File: config.mk
export PLATFORM = asap7
export DESIGN_NAME = result_stream_out
export DESIGN_NICKNAME = d
export VERILOG_FILES = /design/src/rtl/mat_pkg.sv /design/src/rtl/result_fifo.sv /design/src/rtl/result_stream_out.sv
export SDC_FILE = /design/constraint.sdc
export NUM_CORES = 1
export LEC_CHECK = 0
export BUFFER_PORTS_ARGS = -buffer_cell BUFx2_ASAP7_75t_R
export CORE_ASPECT_RATIO = 1.5
export CORE_MARGIN = 2
export CORE_UTILIZATION = 25
export CORNER = BC
export DETAILED_ROUTE_END_ITERATION = 12
export PLACE_DENSITY = 0.39
export SYNTH_ARGS = -nofsm -noshare
export SYNTH_HDL_FRONTEND = slang
export SYNTH_SLANG_ARGS = --single-unit
File: constraint.sdc
# times in ps, capacitances in fF
create_clock -name clk_i -period 320 [get_ports clk_i]
set_input_delay 64 -clock clk_i [delete_from_list [all_inputs] [get_ports clk_i]]
set_output_delay 64 -clock clk_i [all_outputs]
set_load 1 [all_outputs]
File: src/rtl/mat_pkg.sv
// Shared definitions for the matrix-multiply datapath: default dimensions and the
// drain-stage state encoding.
package mat_pkg;

    localparam int unsigned MATSIZE_DEF    = 16;
    localparam int unsigned DATA_W_DEF     = 32;
    localparam int unsigned ADDR_W_DEF     = 4;
    localparam int unsigned FIFO_DEPTH_DEF = 4;

    typedef enum logic [1:0] {
        IDLE,
        READ,
        DRAIN
    } rso_state_t;

    // Width of a counter that must be able to hold the value n without wrapping.
    function automatic int unsigned cnt_w(input int unsigned n);
        return $clog2(n + 1);
    endfunction

endpackage

File: src/rtl/result_fifo.sv
// Synchronous first-word-fall-through FIFO; data_o always shows the head entry.
// DEPTH must be a power of two so the pointers wrap naturally.
module result_fifo #(
    parameter int unsigned DEPTH = 4,
    parameter int unsigned WIDTH = 32
) (
    input  logic                       clk_i,
    input  logic                       rst_i,
    input  logic                       push_i,
    input  logic [WIDTH-1:0]           data_i,
    input  logic                       pop_i,
    output logic [WIDTH-1:0]           data_o,
    output logic                       full_o,
    output logic                       empty_o,
    output logic [$clog2(DEPTH+1)-1:0] count_o
);

    localparam int unsigned PtrW = $clog2(DEPTH);
    localparam int unsigned CntW = $clog2(DEPTH + 1);

    logic [WIDTH-1:0] mem_q [DEPTH];
    logic [PtrW-1:0]  wr_ptr_q, wr_ptr_d;
    logic [PtrW-1:0]  rd_ptr_q, rd_ptr_d;
    logic [CntW-1:0]  count_q, count_d;
    logic             do_push, do_pop;

    assign full_o  = (count_q == CntW'(DEPTH));
    assign empty_o = (count_q == '0);
    assign count_o = count_q;
    assign data_o  = mem_q[rd_ptr_q];

    assign do_push = push_i & ~full_o;
    assign do_pop  = pop_i & ~empty_o;

    always_comb begin
        wr_ptr_d = wr_ptr_q + PtrW'(do_push);
        rd_ptr_d = rd_ptr_q + PtrW'(do_pop);
        count_d  = count_q;
        unique case ({do_push, do_pop})
            2'b10:   count_d = count_q + 1'b1;
            2'b01:   count_d = count_q - 1'b1;
            default: count_d = count_q;
        endcase
    end

    always_ff @(posedge clk_i or posedge rst_i) begin
        if (rst_i) begin
            wr_ptr_q <= '0;
            rd_ptr_q <= '0;
            count_q  <= '0;
        end else begin
            wr_ptr_q <= wr_ptr_d;
            rd_ptr_q <= rd_ptr_d;
            count_q  <= count_d;
        end
    end

    // Storage carries no reset; the pointers and count define what is valid.
    always_ff @(posedge clk_i) begin
        if (do_push) begin
            mem_q[wr_ptr_q] <= data_i;
        end
    end

endmodule

File: src/rtl/result_stream_out.sv
// Drains MATSIZE result words from the output BRAM into an AXI4-Stream packet.
// Optional feature: define RESULT_STREAM_CNT_EN to add the pkt_count_o completed-packet counter.
module result_stream_out
    import mat_pkg::*;
#(
    parameter int unsigned MATSIZE    = MATSIZE_DEF,
    parameter int unsigned DATA_W     = DATA_W_DEF,
    parameter int unsigned ADDR_W     = ADDR_W_DEF,
    parameter int unsigned FIFO_DEPTH = FIFO_DEPTH_DEF
) (
    input  logic              clk_i,
    input  logic              rst_i,
    input  logic              data_ready_i,
    output logic              rd_en_o,
    output logic [ADDR_W-1:0] rd_addr_o,
    input  logic [DATA_W-1:0] rd_data_i,
    output logic [DATA_W-1:0] m_axis_tdata_o,
    output logic              m_axis_tvalid_o,
    input  logic              m_axis_tready_i,
    output logic              m_axis_tlast_o,
    output logic              busy_o,
    output logic              done_o,
    output logic              overrun_o
`ifdef RESULT_STREAM_CNT_EN
    ,
    output logic [15:0]       pkt_count_o
`endif
);

    localparam int unsigned     CntW     = cnt_w(MATSIZE);
    localparam int unsigned     FcW      = $clog2(FIFO_DEPTH + 1);
    localparam logic [CntW-1:0] LastIdx  = CntW'(MATSIZE - 1);
    localparam logic [FcW:0]    DepthLim = (FcW + 1)'(FIFO_DEPTH);

    rso_state_t      state_q, state_d;
    logic [CntW-1:0] issue_cnt_q, issue_cnt_d;
    logic [CntW-1:0] emit_cnt_q, emit_cnt_d;
    logic            inflight_q;
    logic            done_q, done_d;
    logic            overrun_q, overrun_d;

    logic              fifo_full, fifo_empty;
    logic [FcW-1:0]    fifo_count;
    logic [DATA_W-1:0] fifo_head;

    logic start, room, issue, tvalid, hs, last_hs, busy;

    result_fifo #(
        .DEPTH (FIFO_DEPTH),
        .WIDTH (DATA_W)
    ) u_fifo (
        .clk_i   (clk_i),
        .rst_i   (rst_i),
        .push_i  (inflight_q),
        .data_i  (rd_data_i),
        .pop_i   (hs),
        .data_o  (fifo_head),
        .full_o  (fifo_full),
        .empty_o (fifo_empty),
        .count_o (fifo_count)
    );

    assign busy    = (state_q != IDLE);
    assign tvalid  = ~fifo_empty;
    assign hs      = tvalid & m_axis_tready_i;
    assign last_hs = hs && (emit_cnt_q == LastIdx);
    // A start landing on the done cycle is refused so done never overlaps a new packet.
    assign start   = data_ready_i && (state_q == IDLE) && !done_q;
    // The in-flight read already owns a FIFO slot, so it counts against the space.
    assign room    = (({1'b0, fifo_count} + {{FcW{1'b0}}, inflight_q}) < DepthLim) && !fifo_full;
    assign issue   = (state_q == READ) && room;

    always_ff @(posedge clk_i or posedge rst_i) begin
        if (rst_i) begin
            state_q <= IDLE;
        end else begin
            state_q <= state_d;
        end
    end

    always_comb begin
        state_d = state_q;
        unique case (state_q)
            IDLE:    if (start) state_d = READ;
            READ:    if (issue && (issue_cnt_q == LastIdx)) state_d = DRAIN;
            DRAIN:   if (last_hs) state_d = IDLE;
            default: state_d = IDLE;
        endcase
    end

    always_comb begin
        issue_cnt_d = issue_cnt_q;
        emit_cnt_d  = emit_cnt_q;
        if (start) begin
            issue_cnt_d = '0;
            emit_cnt_d  = '0;
        end else begin
            if (issue) issue_cnt_d = issue_cnt_q + 1'b1;
            if (hs)    emit_cnt_d  = emit_cnt_q + 1'b1;
        end
        done_d    = last_hs;
        overrun_d = overrun_q | (data_ready_i & (busy | done_q));
    end

    always_ff @(posedge clk_i or posedge rst_i) begin
        if (rst_i) begin
            issue_cnt_q <= '0;
            emit_cnt_q  <= '0;
            inflight_q  <= 1'b0;
            done_q      <= 1'b0;
            overrun_q   <= 1'b0;
        end else begin
            issue_cnt_q <= issue_cnt_d;
            emit_cnt_q  <= emit_cnt_d;
            inflight_q  <= issue;
            done_q      <= done_d;
            overrun_q   <= overrun_d;
        end
    end

    always_comb begin
        rd_en_o         = issue;
        rd_addr_o       = ADDR_W'(issue_cnt_q);
        m_axis_tvalid_o = tvalid;
        m_axis_tdata_o  = tvalid ? fifo_head : '0;
        m_axis_tlast_o  = tvalid && (emit_cnt_q == LastIdx);
        busy_o          = busy;
        done_o          = done_q;
        overrun_o       = overrun_q;
    end

`ifdef RESULT_STREAM_CNT_EN
    logic [15:0] pkt_cnt_q;

    always_ff @(posedge clk_i or posedge rst_i) begin
        if (rst_i) begin
            pkt_cnt_q <= '0;
        end else if (done_q) begin
            pkt_cnt_q <= pkt_cnt_q + 16'd1;
        end
    end

    assign pkt_count_o = pkt_cnt_q;
`else
    // Packet counter not built.
`endif

endmodule
# Yosys cells after proc, flatten, opt, wreduce, memory -nomap -nowiden

Memories as Yosys holds them, arrays and structs flattened.
Index checks and enable logic that the tools add are counted.

Register bits after elaboration: 22
Bits in latches: 0
RAM bits: 128
Memory bits (read-only): 0
Input port bits: 36
Output and inout bits: 42
Word-level logic and storage cells: 64
Memories kept: 1

Add/subtract/negate cells: 7
Multiply operators: 0
Divide/modulo/power cells: 0
$lt $le $gt $ge: 1
Eq/ne operators: 10
Shift operators: 0
Muxes and demuxes: 12
Bitwise gates (word level): 8
Reduce and logical (&&, ||, !) cells: 16

Memory list:

| name         | depth | bits a word | read ports | clocked after memory_dff | write ports | RTL line          | text |
|---|---|---|---|---|---|---|---|
| u_fifo.mem_q | 4     | 32          | 1          | 0                        | 1           | result_fifo.sv:21 | `logic [WIDTH-1:0] mem_q [DEPTH];` |

Operators with widths:

| operator            | number |
|---|---|
| $mux 32             | 1 |
| $mux 5              | 4 |
| $add 5x1->5 const B | 2 |
| $eq 5x4->1 const B  | 2 |
| $reduce_bool 2->1   | 4 |
| $logic_and 1x1->1   | 7 |
| $mux 2              | 3 |
| $pmux 2 s3          | 1 |
| $pmux 3 s2          | 1 |
| $add 2x1->2         | 2 |
| $add 3x1->4         | 1 |
| $and 1x1->1         | 4 |
| $eq 2x1->1 const B  | 2 |
| $eq 2x2->1 const B  | 2 |
| $lt 4x3->1 const B  | 1 |
| $ne 2x2->1 const B  | 2 |
| $add 3x1->3 const B | 1 |
| $eq 3x3->1 const B  | 1 |
| $logic_not 3->1     | 1 |
| $reduce_and 3->1    | 1 |
| $sub 3x1->3 const B | 1 |
| $logic_not 1->1     | 2 |
| $logic_not 2->1     | 1 |
| $mux 1              | 2 |
| other kinds (3)     | 5 |

# Logic depth before layout (Yosys ltp)

Gate-level depths: netlist of the first run.

Depth in word-level cells: 7
Gate-level depth with buffers: 7
Depth with buffers taken out: 5

# Modules after synthesis

A second synthesis of the first run with hierarchy kept.

Cells, all modules: 828
Area total of the unflattened synthesis: 107.469 µm²

Modules (own cells, without submodules):

| module            | times used | cells each | area each (µm²) | sequential area each (µm²) |
|---|---|---|---|---|
| result_fifo       | 1          | 707        | 92.291          | 39.978 |
| result_stream_out | 1          | 121        | 15.178          | 5.686 |

# Worst setup path after synthesis of the first run

No wires, ideal clock.

Path kind: register to output
Start: reg u_fifo.rd_ptr_q[0]
End: out m_axis_tdata_o[10]
Data arrival time: 147.4 ps
Required time: 256.0 ps
Path slack: 108.6 ps
Cell stages (with the launch flop): 6
Path buffers: 2
Path through: DFFASRHQNx1 > BUFx2 > BUFx2 > NAND2x1 > OA211x2 > OA21x2

Word-level cells in the longest chain between the ends: 2

Ends and longest elaborated chain:

| what                   | RTL line                 | text |
|---|---|---|
| from (decl)            | result_fifo.sv:23        | `logic [PtrW-1:0] rd_ptr_q, rd_ptr_d;` |
| from (signal assigned) | result_fifo.sv:53        | `rd_ptr_q <= rd_ptr_d;` |
| $mem_v2 4x32           | --                       |  |
| $mux 32                | result_stream_out.sv:125 | `m_axis_tdata_o = tvalid ? fifo_head : '0;` |
| to (decl)              | result_stream_out.sv:17  | `output logic [DATA_W-1:0] m_axis_tdata_o,` |

Every way passes these cells.

# Final worst setup path of the first run

Start: reg u_fifo.rd_ptr_q[0]
End: out m_axis_tdata_o[4]

Same word-level chain as after synthesis.

==> results.ini, run 1 <==
[sta]
finalWorstSetupSlack_ps=13.05
layout_min_cycle_time_ps=307.0
finalHoldViolCount=0
maxSlewViolCount=0
setup_violations=0
rsz0062_at_grt=no
maxSlewHeadroom_pct=54.66
fmax_mhz=3258
period_share_pct=95.92
skew_ps=4.217
tightest_slew_ps=145.1
setup_tns_ps=0

[synth]
synth_compound_gate_area_share_pct=23.95
synth_xor_xnor_area_share_pct=1.208
synth_area_um2=106.2
synthTopCellsByArea=DFFHQNx1 35%, AO21x2 8.4%, DFFASRHQNx1 7.9%
syn_area_per_cell_um2=0.1296
ys_warn_count=1
ys.flop_type=DFFHQNx1
synth_cells=819
yosysUniqueCellTypes=35
async_flop_share_pct=14.67
synth_fa_ha_area_share_pct=0
ys_ff_latch=150
synth-seq-area-share_pct=43.01
yosys.area_share.simple_pct=20.20
yosysTopAreaCell=DFFHQNx1
yosysTopAreaCellShare_pct=35.16
synth_comb_area_leader=compound AO/OA/AOI/OAI gates

[floorplan]
design.core.area_um2=415.8
ios=78
die_width_um=20.83
start_util_pct=25.53
dieArea_um2=608.9
die_h_um=29.24
rows=92

[outcome]
status=complete, no violations

[finish]
layout-drive-gt1-share_pct=37.86
final_cell_mix=128 x DFFHQNx1, 113 x INVx1, 87 x AO21x2
area_delta_synth_final_pct=13.42
final_nets=922
utilization_pct=28.96
final_common_cell=DFFHQNx1
n_antenna_cell=0

[detailed_routing]
dr.pass1.iters=5
wl_m3_um=1203
drtIter0Drc=159
ant_nets=0
wl_um=2527
wl_m2_um=1088
wire_per_inst_um=2.335
vias=6901
vias_per_cell=6.378
wl_m4_um=140
drc=0

[worst_setup_path]
worstSetupPathType=register to output port
crit_path_start_kind=register
crit_end=m_axis_tdata_o[4]
end_kind=output port
arrival_ps=243
crit_required_ps=256
r2r-end=u_fifo.mem_q[2][24]
startpoint=u_fifo.rd_ptr_q[0]
regToRegSetupSlack_ps=101
r2r-start=u_fifo.wr_ptr_q[1]
cp_max_fo=72
reg2reg_depth=5

[power_and_ir_drop]
internal_power_mw=3.234
p_per_area_nw_per_um2=40870
p_leak_nw=70.58
comb_power_share_pct=47.9
power.share.clock_pct=20.1
netSwitchingPower_mw=1.687
switching_share_pct=34.28
power_frac_seq_pct=32.0
ir_drop_mv=10.28

[run]
cap_violations=0

[clock_network]
path_clk_slew_ps=12
clock-sinks=150
htree_levels=4
cts_tree=done
clockBufferDepth=2
cts-buffers-inserted=17
clkLatencyLatePin_ps=60
cts_root_buffer=BUFx8
hold_buffers=0
cts_setup_buffers=0

[global_route]
overflow=0
grt_pass1_wl_um=3804
grt_start_max_net_pins=73
first_global_vias=6534
gr-usage-all-layers_pct=5.096

[place]
pre_cts_ws_ps=58.96
io_buffers=77
gp_congestion=0.5251
post-dp-hpwl_um=1577

[worst_hold_path]
hold_class=input pin to register

## worst min path at each step
stage / start / to / slack (ps) / cells past startpoint
3_5_place_dp: overrun_o / overrun_o / 38 / 1
5_1_grt: data_ready_i / overrun_o / 14 / 3
3_3_place_gp: overrun_o / overrun_o / 37 / 1
6_report: data_ready_i / overrun_o / 16 / 3
4_1_cts: data_ready_i / overrun_o / 13 / 3
2_1_floorplan: overrun_o / overrun_o / 36 / 1
## cells in the mapped netlist (3+ instances only)
| library cell | count |
|---|---|
| BUFx6f | 23 |
| BUFx12f | 4 |
| AND2x2 | 5 |
| INVx1 | 113 |
| XNOR2x2 | 6 |
| NAND2x1 | 70 |
| DFFHQNx1 | 128 |
| AO21x2 | 87 |
| NOR2x1 | 69 |
| DFFASRHQNx1 | 22 |
| OA21x2 | 35 |
| OAI21x1 | 3 |
| AND3x1 | 74 |
| AO21x1 | 46 |
| BUFx2 | 35 |
| NAND2x2 | 3 |
| OA211x2 | 68 |
| OR3x1 | 5 |
## cell families (layout without fill, tap and decap cells)
logic type,Yosys count,after routing
XOR/XNOR,8,8
other,1,22
AND/OR/NAND/NOR,236,236
buffers and inverters,180,238
AO/OA/AOI/OAI,244,244
flip-flops,150,150
## metrics by stage
stage               cells  power [mW]  cell area [µm²]  hold slack (ps)
floorplan             840       3.728            107.1            35.78
finish               1082       4.921            120.4            16.35
global placement     1051       3.993            112.5            37.22
CTS                  1082       4.982            120.4            13.06
global route         1082       5.133            120.4            14.49
detailed placement   1051       3.990            112.5            38.00
## power groups by stage
stage	registers, mW	logic, mW	clock network (mW)
after floorplan	1.57	2.16	0
after global placement	1.60	2.40	0
after detailed placement	1.59	2.40	0
after CTS	1.58	2.40	1.01
after global routing	1.59	2.51	1.03
final	1.57	2.36	0.990
## layer usage
metal / part of all wire [%] / global-route usage (%) / vias to the layer above
M2: 43 / 11.12 / 3864
M5: 3.7 / 1.954 / 0
M6: 0 / 0 / 0
M4: 5.5 / 1.780 / 47
M3: 48 / 10.02 / 185
M7: 0 / 0 / -
M1: - / - / 2805
## critical path, stage by stage (launching register included)
cell and delay (ps):
DFFASRHQNx1 48, BUFx6f 29, NAND2x1 25, OA211x2 23, OA21x2 16, BUFx2 13
## state kept, by name, summed over array words and instances, names as in the netlist
signal and flops:
emit_cnt_q 5, u_fifo.mem_q 128, overrun_o 1, u_fifo.wr_ptr_q 2
state_q 2, u_fifo.rd_ptr_q 2, done_o 1, issue_cnt_q 5
inflight_q 1, u_fifo.count_o 3
## final cells by class
| cell class | instances | area (µm²) |
|---|---|---|
| Sequential cell | 150 | 45.66 |
| Clock inverter | 7 | 0.8311 |
| Inverter | 115 | 5.088 |
| Tap cell | 184 | 5.365 |
| Multi-Input combinational cell | 488 | 48.16 |
| Fill cell | 1945 | 295.4 |
| Clock buffer | 24 | 7.071 |
| Timing Repair Buffer | 92 | 7.275 |
| Tie cell | 22 | 0.9623 |
## what timing repair did
action,CTS,global route
setup endpoints to repair,31,2
cloned,0,0
resized for setup,1,1
No activity file was read; power rests on OpenSTA's default activity.
==> run 2, diff against run 1 <==
Settings changed: CELL_PAD_IN_SITES_DETAIL_PLACEMENT set to 1, CELL_PAD_IN_SITES_GLOBAL_PLACEMENT set to 1, PLACE_DENSITY 0.39 to 0.47, RECOVER_POWER set to 50.
==> run 2 against run 1 <==
Compared with the run above:
- power is 0.47% lower
- setup slack better by 8.3 ps
- worst hold slack worse by 0.62 ps
- sequential share of layout area is 0.064 points lower
- final area is 0.17% higher
- critical path depth is 1 higher
- clock skew is 0.93 ps higher
- largest cell class unchanged
==> results.ini, run 2 (same netlist as run 1, synthesis figures left out) <==
[worst_setup_path]
cp_num_buf_inv=3  ; +1
cp_max_fo=30  ; -58%
critPathSlowestCell=DFFASRHQNx1
crit_path_start_kind=register
cpPeakStageDelay_ps=41  ; -6 ps
worstSetupPathType=register to output port
arrival_ps=235  ; -8 ps
end_kind=output port
crit_chain=BUFx6f -> BUFx6f -> NAND2x1 -> OA211x2 -> OA21x2 -> BUFx2
path_common_cell=BUFx6f
crit_required_ps=256  ; about the same
cp_top_family=buffers and inverters

[detailed_routing]
wl_m4_um=154  ; +10%
vias=6880  ; -0.30%
vias_per_cell=6.312  ; -1.0%
dr.pass1.iters=4  ; -1
ant_nets=0  ; unchanged
wl_m3_um=1264  ; +5.1%
wl_um=2563  ; +1.4%
drtIter0Drc=171  ; +7.5%
drc=0  ; unchanged
wire_per_inst_um=2.351  ; +0.68%
wl_m2_um=1074  ; -1.3%

[outcome]
status=complete, no violations

[sta]
period_share_pct=93.33  ; -2.6 points
setup_violations=0  ; unchanged
skew_ps=5.149  ; +0.9320 ps
maxSlewHeadroom_pct=55.42  ; +0.77 points
fmax_mhz=3348  ; +2.8%
maxSlewViolCount=0  ; unchanged
rsz0062_at_grt=no
layout_min_cycle_time_ps=298.7  ; -8.287 ps
finalWorstSetupSlack_ps=21.33  ; +8.287 ps
setup_tns_ps=0  ; unchanged
tightest_slew_ps=142.7  ; -2.448 ps
finalHoldViolCount=0  ; unchanged

[finish]
final_nets=929  ; +0.76%
biggestRegsByFlops=u_fifo.mem_q (128), emit_cnt_q (5), issue_cnt_q (5)
n_antenna_cell=0  ; unchanged
final_cell_mix=128 x DFFHQNx1, 113 x INVx1, 87 x AO21x2
area_delta_synth_final_pct=13.61
final_cell_area_um2=120.6  ; +0.17%
final_common_cell=DFFHQNx1
largest_reg_flops=128  ; unchanged
stdcell_count=1090  ; +0.74%
layout-drive-gt1-share_pct=38.19  ; +0.33 points
largest-register=u_fifo.mem_q

[place]
gp_congestion=0.5096  ; -3.0%
pre_cts_ws_ps=59.15  ; +0.1933 ps
post-dp-hpwl_um=1625  ; +3.0%
io_buffers=77  ; unchanged
place_area_um2=113.0  ; +0.44%
dpl.cell_count=1056  ; +0.48%

[global_route]
grt_pass1_wl_um=3832  ; +0.74%
first_global_vias=6628  ; +1.4%
grt_start_max_net_pins=36  ; -51%
gr-usage-all-layers_pct=5.124  ; +0.027 points
overflow=0  ; unchanged

[floorplan]
die_h_um=29.24  ; unchanged
start_util_pct=25.53  ; unchanged
die_width_um=20.83  ; unchanged
design.core.area_um2=415.8  ; unchanged
dieArea_um2=608.9  ; unchanged
rows=92  ; unchanged
ios=78  ; unchanged

[power_and_ir_drop]
ir_drop_mv=7.535  ; -27%
p_leak_nw=70.66  ; +0.11%
p_per_area_nw_per_um2=40600  ; -0.64%

[clock_network]
cts-buffers-inserted=17  ; unchanged
clock-sinks=150  ; unchanged
hold_buffers=0  ; unchanged
cts_tree=done
path_clk_slew_ps=12  ; about the same
htree_levels=4  ; unchanged
clockBufferDepth=2  ; unchanged
cts_root_buffer=BUFx8
clkLatencyLatePin_ps=61  ; about the same

[run]
cap_violations=0  ; unchanged

[worst_hold_path]
hold_class=input pin to register

[run 2: worst min-delay path, delay by kind of cell]
kind	cells	cell delay [ps]
buffers and inverters	2	19
AOI/OAI and AO/OA	1	6
[run 2: area by class of cell]
cell class              count  area (µm²)
clock buffers              24       6.751
clock inverters             8      0.8894
fillers                  2214       295.2
inverters                 115       5.088
multi-input cells         488       47.92
flip-flops and latches    150       45.66
well taps                 184       5.365
tie cells                  22      0.9623
repair buffers             99       7.975
[run 2: final timing paths]
path | startpoint | end | cells past startpoint | slack, ps
min reg2reg | overrun_o | overrun_o | 1 | 38
min | data_ready_i | overrun_o | 3 | 16
max | u_fifo.rd_ptr_q[0] | m_axis_tdata_o[20] | 6 | 21
min in group asynchronous | rst_i | issue_cnt_q[0] | 2 | 38
max in group asynchronous | rst_i | emit_cnt_q[0] | 2 | 255
max reg2reg | u_fifo.count_o[0] | u_fifo.mem_q[1][14] | 6 | 86
[run 2: through the flow]
step	hold slack, ps	util [%]	total power [mW]
finish	15.73	29.01	4.897
global route	13.58	29.01	5.114
CTS	11.64	29.01	4.977
detailed placement	38.25	27.17	4.016
global placement	38.26	27.17	4.006
floorplan	35.78	-	3.728
[run 2: routing by layer]
| metal | vias up | track usage (%) | share of wire [%] |
|---|---|---|---|
| M1 | 2820 | - | - |
| M2 | 3816 | 10.88 | 42 |
| M3 | 199 | 10.46 | 49 |
| M4 | 45 | 2.029 | 6.0 |
| M5 | 0 | 1.552 | 2.7 |
| M6 | 0 | 0 | 0 |
| M7 | - | 0 | 0 |
[run 2: repair_timing]
action,in CTS,in global routing
endpoints found under the setup margin,33,25
gates resized for setup,1,1
setup buffers,0,2
[run 2: power by group]
part	switching [mW]	total (mW)	internal (mW)
registers	0.229	1.57	1.34
clock network	0.342	0.956	0.614
logic	1.12	2.37	1.25
